[src/rtl/cpu_pkg.sv]
//==============================================================================
// Module      : cpu_pkg
// Description : Shared constants, instruction field layout and fetch state
//               encoding for the 16-bit RISC core.
// Revision    : 1.0 - initial release
//==============================================================================
`default_nettype none

package cpu_pkg;

    localparam int ADDR_W_DEF  = 4;
    localparam int INSTR_W_DEF = 16;

    // Instruction field positions: opcode | rs | rt | rd/imm
    localparam int OPCODE_MSB = 15;
    localparam int OPCODE_LSB = 12;
    localparam int RS_MSB     = 11;
    localparam int RS_LSB     = 8;
    localparam int RT_MSB     = 7;
    localparam int RT_LSB     = 4;
    localparam int RD_MSB     = 3;
    localparam int RD_LSB     = 0;

    localparam logic [3:0] OP_ADD   = 4'b0000;
    localparam logic [3:0] OP_SUB   = 4'b0001;
    localparam logic [3:0] OP_AND   = 4'b0010;
    localparam logic [3:0] OP_OR    = 4'b0011;
    localparam logic [3:0] OP_ADDI  = 4'b0100;
    localparam logic [3:0] OP_SLT   = 4'b0101;
    localparam logic [3:0] OP_LOAD  = 4'b0110;
    localparam logic [3:0] OP_STORE = 4'b0111;
    localparam logic [3:0] OP_BEQ   = 4'b1000;
    localparam logic [3:0] OP_JMP   = 4'b1001;

    localparam logic [15:0] HALT_INSTR = 16'h0000;

    typedef enum logic [0:0] {
        ST_RUN  = 1'b0,
        ST_HALT = 1'b1
    } fetch_state_t;

    function automatic logic [3:0] get_opcode(input logic [15:0] instr);
        return instr[OPCODE_MSB:OPCODE_LSB];
    endfunction

endpackage

`default_nettype wire

[src/rtl/program_counter.sv]
//==============================================================================
// Module      : program_counter
// Description : Program counter register with async reset, target load,
//               wrap-around increment and hold.
// Revision    : 1.0 - initial release
//==============================================================================
`default_nettype none

module program_counter
    import cpu_pkg::*;
#(
    parameter int ADDR_W = ADDR_W_DEF
) (
    input  logic              clk,
    input  logic              rst,
    input  logic              load_en,
    input  logic [ADDR_W-1:0] load_addr,
    input  logic              inc_en,
    output logic [ADDR_W-1:0] pc
);

    logic [ADDR_W-1:0] r_pc;

    // Load beats increment; the add wraps naturally at 2^ADDR_W.
    always_ff @(posedge clk or posedge rst) begin
        if (rst) begin
            r_pc <= '0;
        end else if (load_en) begin
            r_pc <= load_addr;
        end else if (inc_en) begin
            r_pc <= r_pc + ADDR_W'(1);
        end
    end

    assign pc = r_pc;

endmodule

`default_nettype wire

[src/rtl/fetch_unit.sv]
//==============================================================================
// Module      : fetch_unit
// Description : Instruction-fetch stage: owns the PC, reads the combinational
//               instruction memory and feeds decode through the IF/ID register.
//               Optional HALT detection is enabled with macro FETCH_HALT_EN.
// Revision    : 1.0 - initial release
//==============================================================================
`default_nettype none

module fetch_unit
    import cpu_pkg::*;
#(
    parameter int ADDR_W  = ADDR_W_DEF,
    parameter int INSTR_W = INSTR_W_DEF
) (
    input  logic               clk,
    input  logic               rst,
    output logic [ADDR_W-1:0]  imem_addr,
    input  logic [INSTR_W-1:0] imem_instr,
    input  logic               redirect_valid,
    input  logic [ADDR_W-1:0]  redirect_addr,
    output logic               if_valid,
    output logic [INSTR_W-1:0] if_instr,
    output logic [ADDR_W-1:0]  if_pc,
    input  logic               id_ready,
    output logic               halted
);

    fetch_state_t       r_state;
    fetch_state_t       w_state_nxt;
    logic               r_if_valid;
    logic [INSTR_W-1:0] r_if_instr;
    logic [ADDR_W-1:0]  r_if_pc;
    logic [ADDR_W-1:0]  w_pc;
    logic               w_load;
    logic               w_is_halt;
    logic               w_capture;
    logic               w_pc_inc;
    logic               w_valid_nxt;

    program_counter #(
        .ADDR_W (ADDR_W)
    ) u_pc (
        .clk       (clk),
        .rst       (rst),
        .load_en   (redirect_valid),
        .load_addr (redirect_addr),
        .inc_en    (w_pc_inc),
        .pc        (w_pc)
    );

    assign w_load = !r_if_valid || id_ready;

`ifdef FETCH_HALT_EN
    assign w_is_halt = (imem_instr == INSTR_W'(HALT_INSTR));
`else
    assign w_is_halt = 1'b0;
`endif

    always_ff @(posedge clk or posedge rst) begin
        if (rst) begin
            r_state <= ST_RUN;
        end else begin
            r_state <= w_state_nxt;
        end
    end

    always_comb begin
        w_state_nxt = r_state;
        w_capture   = 1'b0;
        w_pc_inc    = 1'b0;
        w_valid_nxt = r_if_valid;
        case (r_state)
            ST_RUN: begin
                if (w_load) begin
                    if (w_is_halt) begin
                        // The HALT word is swallowed and the PC parks on it.
                        w_state_nxt = ST_HALT;
                        w_valid_nxt = 1'b0;
                    end else begin
                        w_capture   = 1'b1;
                        w_pc_inc    = 1'b1;
                        w_valid_nxt = 1'b1;
                    end
                end
            end
            ST_HALT: begin
                w_valid_nxt = 1'b0;
            end
            default: begin
                w_state_nxt = ST_RUN;
                w_valid_nxt = 1'b0;
            end
        endcase
        // Redirect drops the in-flight instruction even on a transfer cycle.
        if (redirect_valid) begin
            w_state_nxt = ST_RUN;
            w_capture   = 1'b0;
            w_pc_inc    = 1'b0;
            w_valid_nxt = 1'b0;
        end
    end

    always_ff @(posedge clk or posedge rst) begin
        if (rst) begin
            r_if_valid <= 1'b0;
            r_if_instr <= '0;
            r_if_pc    <= '0;
        end else begin
            r_if_valid <= w_valid_nxt;
            if (w_capture) begin
                r_if_instr <= imem_instr;
                r_if_pc    <= w_pc;
            end
        end
    end

    assign imem_addr = w_pc;
    assign if_valid  = r_if_valid;
    assign if_instr  = r_if_instr;
    assign if_pc     = r_if_pc;

`ifdef FETCH_HALT_EN
    assign halted = (r_state == ST_HALT);
`else
    assign halted = 1'b0;
`endif

endmodule

`default_nettype wire

[config.mk]
export PLATFORM = asap7
export DESIGN_NAME = fetch_unit
export DESIGN_NICKNAME = d
export VERILOG_FILES = /design/src/rtl/cpu_pkg.sv /design/src/rtl/program_counter.sv /design/src/rtl/fetch_unit.sv
export SDC_FILE = /design/constraint.sdc
export NUM_CORES = 1
export LEC_CHECK = 0
export BUFFER_PORTS_ARGS = -buffer_cell BUFx2_ASAP7_75t_R
export CORE_ASPECT_RATIO = 2
export CORE_MARGIN = 1
export CORE_UTILIZATION = 40
export CORNER = TC
export DETAILED_ROUTE_END_ITERATION = 10
export GPL_TIMING_DRIVEN = 0
export MAX_ROUTING_LAYER = M5
export PLACE_DENSITY = 0.74
export SYNTH_ARGS = -nofsm -noshare
export SYNTH_HDL_FRONTEND = slang
export SYNTH_HIERARCHICAL = 1
export SYNTH_MINIMUM_KEEP_SIZE = 0
export SYNTH_SLANG_ARGS = --single-unit
[constraint.sdc]
# times in ps, capacitances in fF
create_clock -name clk -period 538 [get_ports clk]
set_clock_uncertainty 10 [all_clocks]
set_input_delay 107.6 -clock clk [delete_from_list [all_inputs] [get_ports clk]]
set_output_delay 107.6 -clock clk [all_outputs]
set_load 1 [all_outputs]
==> reports/metrics.yaml <==
final_layout:
  n_antenna_cell: 0
  syn2layout_area_growth_pct: 35.0
  drive_gt1_frac: 0.420
  fin_nets: 244
  fin_area_um2: 26.6
power:
  power.total_uw: 119
  power.leakage_nw: 16.3
  ir_worst_vdd_uv: 1590
  power.density_mw_per_mm2: 4480
placement:
  gp_routability_congestion: 0.542
  dpl_cell_area_um2: 26.3
  portBuffers: 48
  hpwl_um: 307
global_routing:
  first_global_vias: 1455
  grt_use_total: 0.0742
  grt_remaining_overflow: 0
  grt_pass1_wl_um: 620
  grt_max_degree: 22
detailed_routing:
  first_iter_violations: 34
  postRouteAntennaNets: 0
  wl_per_cell_um: 1.26
  drt_first_pass_iters: 3
  via_per_inst: 5.02
  vias: 1460
  drc_errors: 0
  postRouteWirelength_um: 368
synth:
  synth_top_area_cell: "DFFASRHQNx1"
  async_flop_share: 1.00
  synth_area_leaders: "DFFASRHQNx1 48%, AOI21x1 12%, OA211x2 12%"
  netlist_area_um2: 19.7
  synth_cells: 144
  synth.most_common_cell: "INVx1"
  yosysSeqAreaShare: 0.481
  synth_top_area_frac: 0.481
  synth-main-ff-cell: "DFFASRHQNx1"
  ys.warnings.count: 33
  synth_area_per_cell_um2: 0.137
  synth_seq_cells: 25
  synth_top_cells_by_count: "48 x INVx1, 25 x DFFASRHQNx1, 20 x AOI21x1, 20 x OA211x2, 4 x BUFx2"
  ys_types: 25
sta:
  finalHoldViolations: 0
  post-route-period-util: 0.590
  max_freq_mhz: 3150
  finalMaxSlewViolations: 0
  period_needed_ps: 317
  rsz0062_at_grt: "false"
  worstMarginPinSlew_ps: 175
  holdWs_ps: 43.6
  maxSlewHeadroom: 0.454
  setup-violations-final: 0
  finalSetupTns_ps: 0
clock_tree:
  cts_tree: "done"
  clk_latency_ps: 50
  numCtsBuffers: 3
  clock_sinks: 25
  h-tree-depth: 1
  path_clk_slew_ps: 41
  cts_root_buffer: "BUFx2"
  cts_resized: 0
  cts_buffer_depth: 2
  postCtsSetupRepairBufs: 0
  holdBufCountCts: 0
die:
  fp.dieW_um: 6.96
  coreArea_um2: 47.8
  rows: 36
  die_area_um2: 83.0
  die_h_um: 11.9
  ios: 50
  start_util: 0.412
critical_path:
  critPathCaptureType: "output port"
  slowest_stage: "DFFASRHQNx1"
  crit_family: "flip-flops"
  critPathLaunchType: "register"
  path_buf_inv: 3
  max_stage_delay_ps: 79
  critPathMaxFanout: 10
  worstPathArrival_ps: 200
  cp_common_cell: "BUFx2"
  path_cells: "BUFx2 -> INVx1 -> BUFx2"
  required_ps: 420
  crit_type: "reg2out"
worst_hold_path:
  worstHoldPathType: "in2async"
status:
  status: "completed"
run:
  maxCapViolCount: 0
-- flip-flops by register name, summed over array words and instances (netlist names) --
register / count
if_pc: 4
u_pc/pc: 4
if_instr: 16
if_valid: 1
-- cells by family after synthesis --
group,Yosys count,synth area share
compound gates,48,0.305
xor+xnor,1,0.00814
buf+inv,60,0.166
flops,25,0.481
other cells,3,0.00666
simple gates,7,0.0333
-- layout make-up --
cell class / instances / area, um^2
fill: 277 / 21.2
tap: 72 / 2.10
sequential: 25 / 9.48
tie: 26 / 1.14
buffer: 9 / 0.962
inverter: 51 / 2.30
clock buffer: 4 / 0.292
timing repair buffer: 48 / 3.50
multi-input combinational: 56 / 6.82
-- path summary, 6_finish.rpt --
kind	from	end	slack [ps]	cells past startpoint
worst max-delay path	if_valid	if_valid	221	3
worst min-delay path	rst	u_pc/pc[0]	44	2
worst max register to register	if_valid	u_pc/pc[2]	274	6
worst min register to register	if_instr[2]	if_instr[2]	44	1
max in group asynchronous	rst	if_instr[10]	399	2
min in group clk	if_instr[2]	if_instr[2]	44	1
-- cell usage in the layout, fill, tap and decap left out --
cell type     n
AND2x2        2
AND4x1        1
AO21x1        2
AO22x1        1
AO31x2        2
AOI21x1      20
BUFx12f       1
BUFx2        56
BUFx3         3
BUFx6f        1
DFFASRHQNx1  25
INVx1        48
INVx2         2
INVx4         1
NAND2x1       1
OA211x2      20
OA221x2       1
OA31x2        1
OAI21x1       1
OR2x2         1
OR3x1         1
OR5x1         1
TIEHIx1      25
TIELOx1       1
XNOR2x2       1
-- layer usage --
layer,vias up,wire (um),global-route usage
M1,572,-,-
M2,774,113,0.103
M3,82,193,0.125
M4,32,25,0.0129
M5,0,35,0.0363
M6,0,0,-
M7,-,0,-
-- metrics by stage --
stage / util / std cells / setup slack (ps)
2_1_floorplan: - / 167 / 247
3_3_place_gp: 0.551 / 287 / 199
3_5_place_dp: 0.551 / 287 / 199
4_1_cts: 0.557 / 291 / 219
5_1_grt: 0.557 / 291 / 213
6_report: 0.557 / 291 / 221
-- power by group --
| part | switching (mW) | leakage, nW | internal, mW |
|---|---|---|---|
| logic | 0.0175 | 11.4 | 0.0179 |
| registers | 0.00563 | 4.65 | 0.0548 |
| clock network | 0.0157 | 0.273 | 0.00762 |
| total | 0.0389 | 16.3 | 0.0803 |
No activity file was read; power rests on OpenSTA's default activity.
